**src/rtl/vga_pkg.sv**
```systemverilog
// Shared 640x480@60 timing constants, config field codes and colour types for the
// rectangle compositor.
package vga_pkg;

  localparam int H_ACTIVE = 640;
  localparam int H_FP     = 16;
  localparam int H_SYNC   = 96;
  localparam int H_BP     = 48;
  localparam int H_TOTAL  = H_ACTIVE + H_FP + H_SYNC + H_BP;

  localparam int V_ACTIVE = 480;
  localparam int V_FP     = 10;
  localparam int V_SYNC   = 2;
  localparam int V_BP     = 33;
  localparam int V_TOTAL  = V_ACTIVE + V_FP + V_SYNC + V_BP;

  localparam int COORD_W    = 10;
  localparam int CFG_DATA_W = 16;

  typedef logic [COORD_W-1:0] coord_t;

  localparam coord_t H_LAST       = coord_t'(H_TOTAL - 1);
  localparam coord_t V_LAST       = coord_t'(V_TOTAL - 1);
  localparam coord_t H_SYNC_START = coord_t'(H_ACTIVE + H_FP);
  localparam coord_t H_SYNC_END   = coord_t'(H_ACTIVE + H_FP + H_SYNC);
  localparam coord_t V_SYNC_START = coord_t'(V_ACTIVE + V_FP);
  localparam coord_t V_SYNC_END   = coord_t'(V_ACTIVE + V_FP + V_SYNC);
  localparam coord_t H_VIS        = coord_t'(H_ACTIVE);
  localparam coord_t V_VIS        = coord_t'(V_ACTIVE);

  typedef enum logic [2:0] {
    F_X0     = 3'd0,
    F_Y0     = 3'd1,
    F_X1     = 3'd2,
    F_Y1     = 3'd3,
    F_COLOR  = 3'd4,
    F_EN     = 3'd5,
    F_COMMIT = 3'd6,
    F_RSVD   = 3'd7
  } cfg_field_e;

  localparam int DEF_COLOR_W = 4;
  typedef logic [3*DEF_COLOR_W-1:0] rgb_t;

endpackage

```
**src/rtl/vga_timing.sv**
```systemverilog
// Pixel-enable divider, h/v raster counters, raw sync/de and the commit-point strobe
// (the pixel enable on which the counters sit at h=0, v=480).
module vga_timing
  import vga_pkg::*;
#(
  parameter int CLK_DIV = 2
) (
  input  logic   clk,
  input  logic   rst,
  output logic   pix_ce,
  output coord_t h,
  output coord_t v,
  output logic   de,
  output logic   h_sync,
  output logic   v_sync,
  output logic   commit
);

  localparam int DIV_W = (CLK_DIV > 1) ? $clog2(CLK_DIV) : 1;
  localparam logic [DIV_W-1:0] DIV_LAST = DIV_W'(CLK_DIV - 1);

  logic [DIV_W-1:0] div;

  always_ff @(posedge clk) begin
    if (rst) begin
      div <= '0;
      h   <= '0;
      v   <= '0;
    end else if (pix_ce) begin
      div <= '0;
      if (h == H_LAST) begin
        h <= '0;
        v <= (v == V_LAST) ? '0 : v + 1'b1;
      end else begin
        h <= h + 1'b1;
      end
    end else begin
      div <= div + 1'b1;
    end
  end

  assign pix_ce = (div == DIV_LAST);
  assign de     = (h < H_VIS) && (v < V_VIS);
  assign h_sync = !((h >= H_SYNC_START) && (h < H_SYNC_END));
  assign v_sync = !((v >= V_SYNC_START) && (v < V_SYNC_END));
  assign commit = pix_ce && (h == '0) && (v == V_VIS);

endmodule

```
**src/rtl/vga_rect_compositor.sv**
```systemverilog
// VGA frame generator with NUM_RECTS programmable filled rectangles, shadow/active
// register file committed at the start of vertical blanking. Optional: RECT_BLINK_EN.
module vga_rect_compositor
  import vga_pkg::*;
#(
  parameter int NUM_RECTS = 4,
  parameter int COLOR_W   = 4,
  parameter int CLK_DIV   = 2,
  parameter logic [3*COLOR_W-1:0] BG_COLOR = '0,
  localparam int IDX_W = (NUM_RECTS > 1) ? $clog2(NUM_RECTS) : 1
) (
  input  logic                  clk,
  input  logic                  rst,
  input  logic                  cfg_valid,
  output logic                  cfg_ready,
  input  logic [IDX_W-1:0]      cfg_idx,
  input  logic [2:0]            cfg_field,
  input  logic [CFG_DATA_W-1:0] cfg_data,
  output logic                  h_sync,
  output logic                  v_sync,
  output logic                  de,
  output logic                  frame_start,
  output logic [COLOR_W-1:0]    r_out,
  output logic [COLOR_W-1:0]    g_out,
  output logic [COLOR_W-1:0]    b_out
);

  localparam int RGB_W = 3 * COLOR_W;

  typedef struct packed {
    coord_t           x0;
    coord_t           y0;
    coord_t           x1;
    coord_t           y1;
    logic [RGB_W-1:0] color;
    logic             en;
  } slot_t;

  logic       pix_ce, de_raw, hs_raw, vs_raw, commit;
  coord_t     h, v;
  slot_t      shadow [NUM_RECTS];
  slot_t      active [NUM_RECTS];
  logic       pending;
  logic       accept, idx_ok, data_unused;
  cfg_field_e field;
  logic [RGB_W-1:0] pix_color;

  vga_timing #(.CLK_DIV(CLK_DIV)) u_timing (
    .clk    (clk),
    .rst    (rst),
    .pix_ce (pix_ce),
    .h      (h),
    .v      (v),
    .de     (de_raw),
    .h_sync (hs_raw),
    .v_sync (vs_raw),
    .commit (commit)
  );

  // Ready drops only in the commit cycle, so a write can never race the shadow->active copy.
  assign cfg_ready   = !commit;
  assign accept      = cfg_valid && cfg_ready;
  assign field       = cfg_field_e'(cfg_field);
  assign idx_ok      = (int'(cfg_idx) < NUM_RECTS);
  assign data_unused = ^cfg_data;

`ifdef RECT_BLINK_EN
  logic [NUM_RECTS-1:0] blink_sh, blink_act;
  logic [5:0]           frame_cnt;

  always_ff @(posedge clk) begin
    if (rst) frame_cnt <= '0;
    else if (commit) frame_cnt <= frame_cnt + 1'b1;
  end
`endif

  always_ff @(posedge clk) begin
    if (rst) begin
      for (int unsigned i = 0; i < NUM_RECTS; i++) begin
        shadow[i] <= '0;
        active[i] <= '0;
      end
`ifdef RECT_BLINK_EN
      blink_sh  <= '0;
      blink_act <= '0;
`endif
      pending <= 1'b0;
    end else if (commit) begin
      if (pending) begin
        for (int unsigned i = 0; i < NUM_RECTS; i++) active[i] <= shadow[i];
`ifdef RECT_BLINK_EN
        blink_act <= blink_sh;
`endif
      end
      pending <= 1'b0;
    end else if (accept) begin
      if (field == F_COMMIT) begin
        pending <= 1'b1;
      end else if (idx_ok) begin
        case (field)
          F_X0:    shadow[cfg_idx].x0    <= cfg_data[COORD_W-1:0];
          F_Y0:    shadow[cfg_idx].y0    <= cfg_data[COORD_W-1:0];
          F_X1:    shadow[cfg_idx].x1    <= cfg_data[COORD_W-1:0];
          F_Y1:    shadow[cfg_idx].y1    <= cfg_data[COORD_W-1:0];
          F_COLOR: shadow[cfg_idx].color <= cfg_data[RGB_W-1:0];
          F_EN: begin
            shadow[cfg_idx].en <= cfg_data[0];
`ifdef RECT_BLINK_EN
            blink_sh[cfg_idx] <= cfg_data[1];
`endif
          end
          default: ;
        endcase
      end
    end
  end

  // Ascending scan with a found flag gives lowest-index priority.
  always_comb begin
    logic hit;
    logic vis;
    hit       = 1'b0;
    pix_color = BG_COLOR;
    for (int unsigned i = 0; i < NUM_RECTS; i++) begin
`ifdef RECT_BLINK_EN
      vis = active[i].en && !(blink_act[i] && frame_cnt[5]);
`else
      vis = active[i].en;
`endif
      if (!hit && vis &&
          (h >= active[i].x0) && (h < active[i].x1) &&
          (v >= active[i].y0) && (v < active[i].y1)) begin
        hit       = 1'b1;
        pix_color = active[i].color;
      end
    end
  end

  always_ff @(posedge clk) begin
    if (rst) begin
      h_sync      <= 1'b1;
      v_sync      <= 1'b1;
      de          <= 1'b0;
      r_out       <= '0;
      g_out       <= '0;
      b_out       <= '0;
      frame_start <= 1'b0;
    end else begin
      frame_start <= commit;
      if (pix_ce) begin
        h_sync <= hs_raw;
        v_sync <= vs_raw;
        de     <= de_raw;
        {r_out, g_out, b_out} <= de_raw ? pix_color : '0;
      end
    end
  end

endmodule

```
**config.mk**
```make
export PLATFORM = asap7
export DESIGN_NAME = vga_rect_compositor
export DESIGN_NICKNAME = d
export VERILOG_FILES = /design/src/rtl/vga_pkg.sv /design/src/rtl/vga_timing.sv /design/src/rtl/vga_rect_compositor.sv
export SDC_FILE = /design/constraint.sdc
export NUM_CORES = 1
export LEC_CHECK = 0
export ABC_AREA = 1
export BUFFER_PORTS_ARGS = -buffer_cell BUFx2_ASAP7_75t_R
export CAP_MARGIN = 20
export CORE_MARGIN = 1.5
export CORE_UTILIZATION = 55
export CORNER = TC
export CTS_CLUSTER_DIAMETER = 15
export DETAILED_ROUTE_END_ITERATION = 16
export PLACE_DENSITY = 0.79
export SETUP_SLACK_MARGIN = 20.0
export SLEW_MARGIN = 20
export SYNTH_ARGS = -nofsm -noshare
export SYNTH_HDL_FRONTEND = slang
export SYNTH_SLANG_ARGS = --single-unit
```
**constraint.sdc**
```tcl
# times in ps, capacitances in fF
create_clock -name clk -period 477 [get_ports clk]
set_clock_uncertainty 20 [all_clocks]
set_input_delay 119.25 -clock clk [delete_from_list [all_inputs] [get_ports clk]]
set_output_delay 119.25 -clock clk [all_outputs]
set_load 0.5 [all_outputs]
```
==> flow_summary.toml, run 1 <==
[timing]
period_minus_slack_ps = 453
tightest_slew_ps = 165
setup_viol = 0
setup_tns_ps = 0
finalCritPeriodShare = 0.950
slew_headroom = 0.483
rsz0062_at_grt = "yes"
hold_viol_final = 0
timing.final.ws_setup_ps = 24.0
drv_slew = 0
timing.fmax_mhz = 2210

[min_path]
min_from = "shadow[2][33]$_SDFFCE_PN0P_"
min_path_cells = 1
hp-class = "register to register"

[synth]
netlist_area_um2 = 333
synth_cell_types = 39
synth_warnings = 1
synth_comb_area_leader = "simple AND/OR/NAND/NOR gates"
synth_area_leader_cell = "DFFHQNx1"
synth_nets = 2546
synthAdderAreaFrac = 0.0118
ys_ff_latch = 462
synth_compound_area_frac = 0.201
synthTopCellsByArea = "DFFHQNx1 (40%), NOR2x1 (8.4%), AO21x1 (7.8%)"
synthArstFlopShare = 0
avgSynthCellArea_um2 = 0.132
syn-instance-count = 2522
ys.flop_type = "DFFHQNx1"
synth-xor-area-share = 0.0274
synth-simple-area-share = 0.259
synth.top_cell.area_share = 0.404
seq_area_frac_synth = 0.404

[drt]
routed-wl-m4_um = 547
post_drt_via_cell_ratio = 7.58
wl_per_cell_um = 2.29
via_count = 20400
drc = 0
routed-wl-m3_mm = 3.15
drt_iter0_markers = 473
wl_m2_mm = 2.40
antenna_left = 0
routed_wl_mm = 6.17
drt_pass1_iterations = 3

[floorplan]
core_area_um2 = 597
ios = 41
start_util = 0.558
std_cell_rows = 90
dieArea_um2 = 763
die_h_um = 27.6
die_w_um = 27.6

[run_status]
status = "finished clean"

[critical_path]
worstSetupPathType = "register to register"
worstReg2RegStart = "u_timing.h[8]$_SDFFE_PP0P_"
critPathSlowestCell = "DFFHQNx1"
slowest_delay_ps = 78
critical_path_arrival_ps = 508
path_cells = "INVx2 -> AND2x2 -> MAJx2 -> AOI21x1 -> OAI21x1 -> NAND2x1 -> NOR2x1 -> NAND2x2 -> OAI21x1 -> BUFx6f -> NOR3x1 -> NOR3x1 -> OAI21x1"
critPathCaptureType = "register"
reg2reg_depth = 13
critPathBufInv = 2
cp.required_ps = 532
crit_top_cell = "OAI21x1"
startpoint = "u_timing.h[8]$_SDFFE_PP0P_"
path_depth = 13
crit_path_max_fanout = 23
critical-path-top-delay-family = "simple AND/OR/NAND/NOR gates"
start_kind = "register"

[pwr]
internal_power_mw = 1.64
p_sw_frac = 0.232
power_density_nw_per_um2 = 6210
power_leakage_nw = 344
irDropWorstVdd_uv = 3690
p_switching_uw = 496
power_mw = 2.14
pwr-share-comb = 0.057
p_seq_frac = 0.546
pwr-share-clk = 0.397

[cts]
clockBufferDepth = 3
clk_pin_slew_ps = 17
cts_tree = "built"
cts_buffers = 25
ctsRootBufferMaster = "BUFx8"
cts_sinks = 462
h-tree-depth = 1
cts_hold_buf = 0
clk_latency_ps = 98

[placement]
post-dp-hpwl_mm = 4.21
gp_congestion = 0.573
preCtsSetupSlack_ps = 18.3
io_buffers = 36

[global_routing]
grt_pass1_wl_mm = 9.71
grt_use_total = 0.0959
overflow = 0
grt_pass1_vias = 18900
grt_start_max_net_pins = 149

[cells_and_area]
antenna_cells = 0
drive_gt1_frac = 0.158
final_core_util = 0.577
syn_to_final_growth_pct = 3.41
finalNetCount = 2520

[run]
cap_violations = 0
[power by group through the flow]
stage	Sequential, mW	Clock, mW	Combinational, mW
final	1.17	0.850	0.123
after CTS	1.17	0.853	0.121
after global placement	1.21	0	0.119
after floorplan	1.21	0	0.113
after global routing	1.17	0.884	0.127
after detailed placement	1.21	0	0.120
[per-layer routing]
layer,track usage,vias up,part of all wire
M7,0,-,0
M6,0,0,0
M5,0.00965,0,0.012
M4,0.0152,69,0.089
M3,0.209,907,0.51
M2,0.228,11400,0.39
M1,-,8080,-
[cell type report]
| cell class | count | area [um^2] |
|---|---|---|
| inverters | 314 | 14.0 |
| clock buffers | 39 | 10.1 |
| repair buffers | 132 | 13.5 |
| flip-flops and latches | 462 | 135 |
| well taps | 180 | 5.25 |
| clock inverters | 6 | 0.539 |
| fillers | 2871 | 252 |
| multi-input cells | 1561 | 166 |
[repair_timing]
action | in CTS | in global routing
pin swaps | 0 | 1
setup endpoints to repair | 11 | 93
gates resized for setup | 7 | 9
setup buffers | 0 | 12
[sequential cells by signal, indices dropped and copies added, names as in the netlist]
register / flops
active: 212
shadow: 212
u_timing.h: 10
u_timing.v: 10
b_out: 4
g_out: 4
r_out: 4
de: 1
frame_start: 1
h_sync: 1
pending: 1
u_timing.pix_ce: 1
v_sync: 1
[synth_stat cells (50+ instances only)]
master and number:
BUFx3 70, AND3x1 98, NAND3x1 143, INVx1 303
AO21x1 299, DFFHQNx1 462, NOR2x1 319, OAI21x1 222
NAND2x1 141, BUFx2 84, AOI21x1 50
[cells by family (layout without fill, tap and decap cells)]
family | Yosys count | in the layout
adder cells (fa/ha/maj) | 30 | 30
buffers and inverters | 499 | 491
XOR/XNOR | 57 | 57
AO/OA/AOI/OAI | 644 | 644
AND/OR/NAND/NOR | 830 | 830
flip-flops | 462 | 462
[through the flow]
step	hold slack, ps	cells	cell area [um^2]
global route	32.3	2694	345
finish	31.1	2694	345
floorplan	29.6	2522	333
detailed placement	31.5	2637	333
CTS	31.5	2682	343
global placement	31.0	2637	333
[worst paths after layout]
path | to | slack (ps)
setup / recovery | r_out[3]$_SDFFE_PP0P_ | 24
setup reg to reg | r_out[3]$_SDFFE_PP0P_ | 24
hold reg to reg | shadow[2][33]$_SDFFCE_PN0P_ | 31
hold / removal | shadow[2][33]$_SDFFCE_PN0P_ | 31
[worst register-to-register path, stage by stage, from the launching register on]
cell and delay [ps]:
DFFHQNx1 78, INVx2 48, AND2x2 40, MAJx2 27
AOI21x1 15, OAI21x1 14, NAND2x1 19, NOR2x1 24
NAND2x2 22, OAI21x1 16, BUFx6f 29, NOR3x1 45
NOR3x1 22, OAI21x1 16
[placed cells by master, fill, tap and decap left out, drive strengths merged, types with 29 or more instances in the layout]
cell type,n
MAJ,30
OAI21,222
NOR3,35
AO21,299
INV,320
AND3,98
NOR2,321
AOI21,50
AND2,29
OA21,35
NAND2,145
XOR2,34
DFFHQN,462
BUF,171
NAND3,143
Power figures use the tool's default switching activity.
==> run 2, diff against run 1 <==
GPL_TIMING_DRIVEN = 0   (was default)
clock period = 480 ps   (was 477 ps; I/O delays follow)
==> run 2 against run 1 <==
Against the previous run:
- sequential power about the same
- critical path depth unchanged
- global-route usage up 2.2 points
- count of clock-buffer cells in the layout unchanged
- combinational power up 16%
- largest cell class unchanged
- largest power group unchanged
==> flow_summary.toml, run 2 (synthesis gave the netlist of run 1 again) <==
[timing]
drv_slew = 0
finalCritPeriodShare = 0.948
rsz0062_at_grt = "yes"
tightest_slew_ps = 126
period_minus_slack_ps = 455
slew_headroom = 0.606
hold_viol_final = 0
fin_hold_ws_ps = 31.2
setup_viol = 0
timing.fmax_mhz = 2200
setup_tns_ps = 0

[cells_and_area]
fin_area_um2 = 355
final_cells = 2811
finalNetCount = 2636
antenna_cells = 0
top_regs = "active (212), shadow (212)"
syn_to_final_growth_pct = 6.64
final_common_cell = "DFFHQNx1"
final.fill_count = 2872
final_cell_mix = "DFFHQNx1 (459), NOR2x1 (319), AO21x1 (299)"
drive_gt1_frac = 0.192

[drt]
wl_per_cell_um = 2.74
routed_wl_mm = 7.69
antenna_left = 0
drt_pass1_iterations = 4
via_count = 22100
drt_iter0_markers = 489
drc = 0
post_drt_via_cell_ratio = 7.85

[placement]
dp.cells = 2738
gp_congestion = 0.594
io_buffers = 36
post-dp-hpwl_mm = 5.56
dpl_cell_area_um2 = 341

[global_routing]
grt_pass1_vias = 19600
grt_start_max_net_pins = 25
grt_pass1_wl_mm = 11.3
overflow = 0
grt_use_total = 0.118

[cts]
ctsRootBufferMaster = "BUFx8"
h-tree-depth = 1
clockBufferDepth = 3
clk_latency_ps = 100
clk_pin_slew_ps = 18
cts_buffers = 25
cts_hold_buf = 0
cts_sinks = 462
cts_tree = "built"

[pwr]
internal_power_mw = 1.65
irDropWorstVdd_uv = 2610
p_switching_uw = 512
p_sw_frac = 0.237
pwr-share-comb = 0.066
power_mw = 2.16
pwr-share-clk = 0.397
p_seq_frac = 0.536
power_leakage_nw = 363
power_density_nw_per_um2 = 6090

[floorplan]
std_cell_rows = 90
ios = 41
start_util = 0.558
die_h_um = 27.6
dieArea_um2 = 763
die_w_um = 27.6
core_area_um2 = 597

[critical_path]
start_kind = "register"
path_cells = "BUFx3 -> NOR2x1 -> AND3x1 -> NAND2x1 -> NOR2x2 -> INVx4 -> AND2x4 -> BUFx3 -> AND4x2 -> BUFx4f -> BUFx6f -> NAND2x1 -> OAI22x1"
cp.required_ps = 536
critical_path_arrival_ps = 511
slowest_delay_ps = 51
critPathSlowestCell = "DFFHQNx1"
reg2reg_slack_ps = 25
critical-path-top-delay-family = "simple AND/OR/NAND/NOR gates"
critPathCaptureType = "register"
critPathBufInv = 5
worstSetupPathType = "register to register"
crit_path_max_fanout = 10

[min_path]
hp-class = "register to register"

[run]
cap_violations = 0

[run_status]
status = "finished clean"
run 2: changes by cell type in the layout (fill, tap and decap cells not counted), moves of 3 or more:
cell and change:
AO21x1 +9, AO21x2 -9, BUFx10 -4, BUFx12f +16, BUFx2 +77, BUFx24 -3
BUFx3 +19, BUFx4f +9, INVx1 -5, INVx3 +4
run 2: path summary, 6_finish.rpt:
kind / from / endpoint / cells past startpoint
worst min register to register: shadow[0][35]$_SDFFCE_PN0P_ / shadow[0][35]$_SDFFCE_PN0P_ / 1
worst max register to register: u_timing.v[7]$_SDFFE_PP0P_ / shadow[2][43]$_SDFFCE_PN0P_ / 13
worst min-delay path: shadow[0][35]$_SDFFCE_PN0P_ / shadow[0][35]$_SDFFCE_PN0P_ / 1
worst max-delay path: u_timing.v[7]$_SDFFE_PP0P_ / shadow[2][43]$_SDFFCE_PN0P_ / 13
run 2: worst register-to-register path, stage delays in order, from the launching register on:
cell and delay (ps):
DFFHQNx1 51, BUFx3 33, NOR2x1 26, AND3x1 26, NAND2x1 18, NOR2x2 22, INVx4 17, AND2x4 24
BUFx3 26, AND4x2 51, BUFx4f 39, BUFx6f 44, NAND2x1 20, OAI22x1 16
run 2: cell type report:
class | instances | area (um^2) | area share
sequential | 462 | 135 | 0.379
clock inverter | 7 | 0.642 | 0.00180
tap | 180 | 5.25 | 0.0148
clock buffer | 39 | 10.2 | 0.0288
multi-input combinational | 1561 | 166 | 0.468
timing repair buffer | 63 | 5.00 | 0.0141
inverter | 314 | 14.2 | 0.0399
buffer | 185 | 19.1 | 0.0537
run 2: per-stage QoR:
step                 util  setup WS (ps)
floorplan               -           81.9
global placement    0.571          -4.40
detailed placement  0.571          -6.49
CTS                 0.591           20.1
finish              0.595           25.1
global route        0.595           16.7
run 2: power by group through the flow:
stage	logic, mW	clock network, mW	registers, mW
after floorplan	0.112	0	1.20
after global placement	0.138	0	1.20
after detailed placement	0.140	0	1.20
after CTS	0.140	0.857	1.16
after global routing	0.146	0.888	1.16
final	0.143	0.860	1.16
run 2: what timing repair did:
action	in CTS	in global routing
pin swaps	1	7
hold endpoints to repair	0	0
resized for setup	15	28
endpoints found under the setup margin	92	51
setup buffers	7	20
run 2: metal layers:
metal	global-route usage	vias up	wire length, um
M7	0	-	0
M3	0.246	1371	3780
M5	0.0184	0	159
M1	-	8313	-
M4	0.0256	102	902
M6	0	0	0
M2	0.283	12300	2850
==> run 3, diff against run 2 <==
REMOVE_ABC_BUFFERS = 1   (was default)
==> run 3 against run 2 <==
Against the previous run:
- die area stayed put
- via count is 4.1% lower
- register-to-register slack worse by 8 ps
- final cell count is 1.9% lower
- flip-flop and latch count stayed put
- power is 2.3% lower
- count of clock-buffer cells in the layout is 1 lower
- sequential power hardly changed
==> flow_summary.toml, run 3 (synthesis gave the netlist of run 1 again) <==
[critical_path]
crit_path_max_fanout = 4
path_cells = "INVx6 -> AND4x1 -> AND3x1 -> NAND2x1 -> NOR2x2 -> INVx4 -> BUFx6f"
cp.required_ps = 340
critPathCaptureType = "output port"
reg2reg_slack_ps = 17
slowest_delay_ps = 78
worstSetupPathType = "register to output port"
start_kind = "register"
critPathBufInv = 3
critical_path_arrival_ps = 324
critical-path-top-delay-family = "simple AND/OR/NAND/NOR gates"
critPathSlowestCell = "DFFHQNx2"

[cells_and_area]
top_regs = "active (212), shadow (212)"
drive_gt1_frac = 0.194
fin_area_um2 = 358
final_cells = 2758
final.fill_count = 2638
syn_to_final_growth_pct = 7.46
antenna_cells = 0
final_common_cell = "DFFHQNx1"
finalNetCount = 2583
final_cell_mix = "DFFHQNx1 (444), NOR2x1 (318), INVx1 (289)"

[floorplan]
dieArea_um2 = 763
die_w_um = 27.6
core_area_um2 = 597
std_cell_rows = 90
start_util = 0.558
die_h_um = 27.6
ios = 41

[placement]
dpl_cell_area_um2 = 338
dp.cells = 2632
io_buffers = 36
gp_congestion = 0.560
post-dp-hpwl_mm = 4.52

[min_path]
hp-class = "register to register"

[drt]
routed_wl_mm = 6.67
antenna_left = 0
post_drt_via_cell_ratio = 7.67
wl_per_cell_um = 2.42
via_count = 21200
drt_iter0_markers = 353
drc = 0
drt_pass1_iterations = 4

[timing]
finalCritPeriodShare = 0.966
slew_headroom = 0.355
setup_viol = 0
timing.fmax_mhz = 2160
period_minus_slack_ps = 464
drv_slew = 0
setup_tns_ps = 0
fin_hold_ws_ps = 31.1
tightest_slew_ps = 206
rsz0062_at_grt = "yes"
hold_viol_final = 0

[pwr]
power_density_nw_per_um2 = 5900
pwr-share-comb = 0.069
power_leakage_nw = 373
internal_power_mw = 1.61
p_sw_frac = 0.236
p_switching_uw = 500
irDropWorstVdd_uv = 3160
p_seq_frac = 0.549
pwr-share-clk = 0.381

[global_routing]
grt_start_max_net_pins = 41
grt_pass1_wl_mm = 10.1
grt_pass1_vias = 19500
overflow = 0
grt_use_total = 0.102

[cts]
h-tree-depth = 1
cts_sinks = 462
clockBufferDepth = 3
clk_pin_slew_ps = 18
cts_tree = "built"
ctsRootBufferMaster = "BUFx8"
clk_latency_ps = 101
cts_hold_buf = 0
cts_buffers = 25

[run]
cap_violations = 0

[run_status]
status = "finished clean"
## run 3: cell types whose count changed in the layout (fill, tap and decap cells not counted), moves of 7 or more
cell	before	now
AO21x2	0	28
BUFx2	117	38
AO21x1	299	279
DFFHQNx2	3	18
DFFHQNx1	459	444
BUFx3	90	59
BUFx6f	18	60
BUFx16f	22	37
BUFx12f	16	9
NAND2x2	4	12
INVx2	11	4
BUFx4f	14	7
## run 3: final timing paths
check,depth (start not counted),startpoint,endpoint
worst max-delay path,7,u_timing.v[5]$_SDFFE_PP0P_,cfg_ready
worst min-delay path,1,shadow[1][8]$_SDFFCE_PN0P_,shadow[1][8]$_SDFFCE_PN0P_
worst max register to register,15,u_timing.v[5]$_SDFFE_PP0P_,r_out[1]$_SDFFE_PP0P_
worst min register to register,1,shadow[1][8]$_SDFFCE_PN0P_,shadow[1][8]$_SDFFCE_PN0P_
## run 3: stage by stage
stage	setup slack, ps	utilization	power [mW]
after global placement	-1077	0.541	1.31
after global routing	13.4	0.600	2.15
final	16.2	0.600	2.11
after detailed placement	-236	0.567	1.34
after floorplan	-818	-	1.29
after CTS	12.0	0.595	2.11
## run 3: routing by layer
metal / vias to the layer above / wire length [um] / GRT usage
M1: 8226 / - / -
M4: 122 / 703 / 0.0145
M5: 0 / 158 / 0.0174
M7: - / 0 / 0
M3: 1159 / 3440 / 0.224
M2: 11600 / 2360 / 0.234
M6: 0 / 0 / 0
## run 3: final cells by class
class	instances	area, um^2	share of cell area
well taps	180	5.25	0.0147
clock buffers	38	9.33	0.0261
flip-flops and latches	462	135	0.377
inverters	314	15.0	0.0419
clock inverters	8	0.685	0.00191
repair buffers	181	24.4	0.0682
repair inverters	3	0.277	0.000773
multi-input cells	1572	168	0.470
## run 3: power groups by stage
stage | Combinational, mW | Clock (mW) | Sequential, mW
6_report | 0.146 | 0.806 | 1.16
5_1_grt | 0.151 | 0.839 | 1.16
4_1_cts | 0.142 | 0.807 | 1.16
3_5_place_dp | 0.136 | 0 | 1.20
3_3_place_gp | 0.107 | 0 | 1.20
2_1_floorplan | 0.0849 | 0 | 1.20
## run 3: repair_timing
| item | 4_1_cts | 5_1_grt |
|---|---|---|
| resized for setup | 100 | 12 |
| pin swaps | 15 | 15 |
| gates cloned | 11 | 4 |
| setup endpoints to repair | 435 | 172 |
| setup buffers | 44 | 21 |
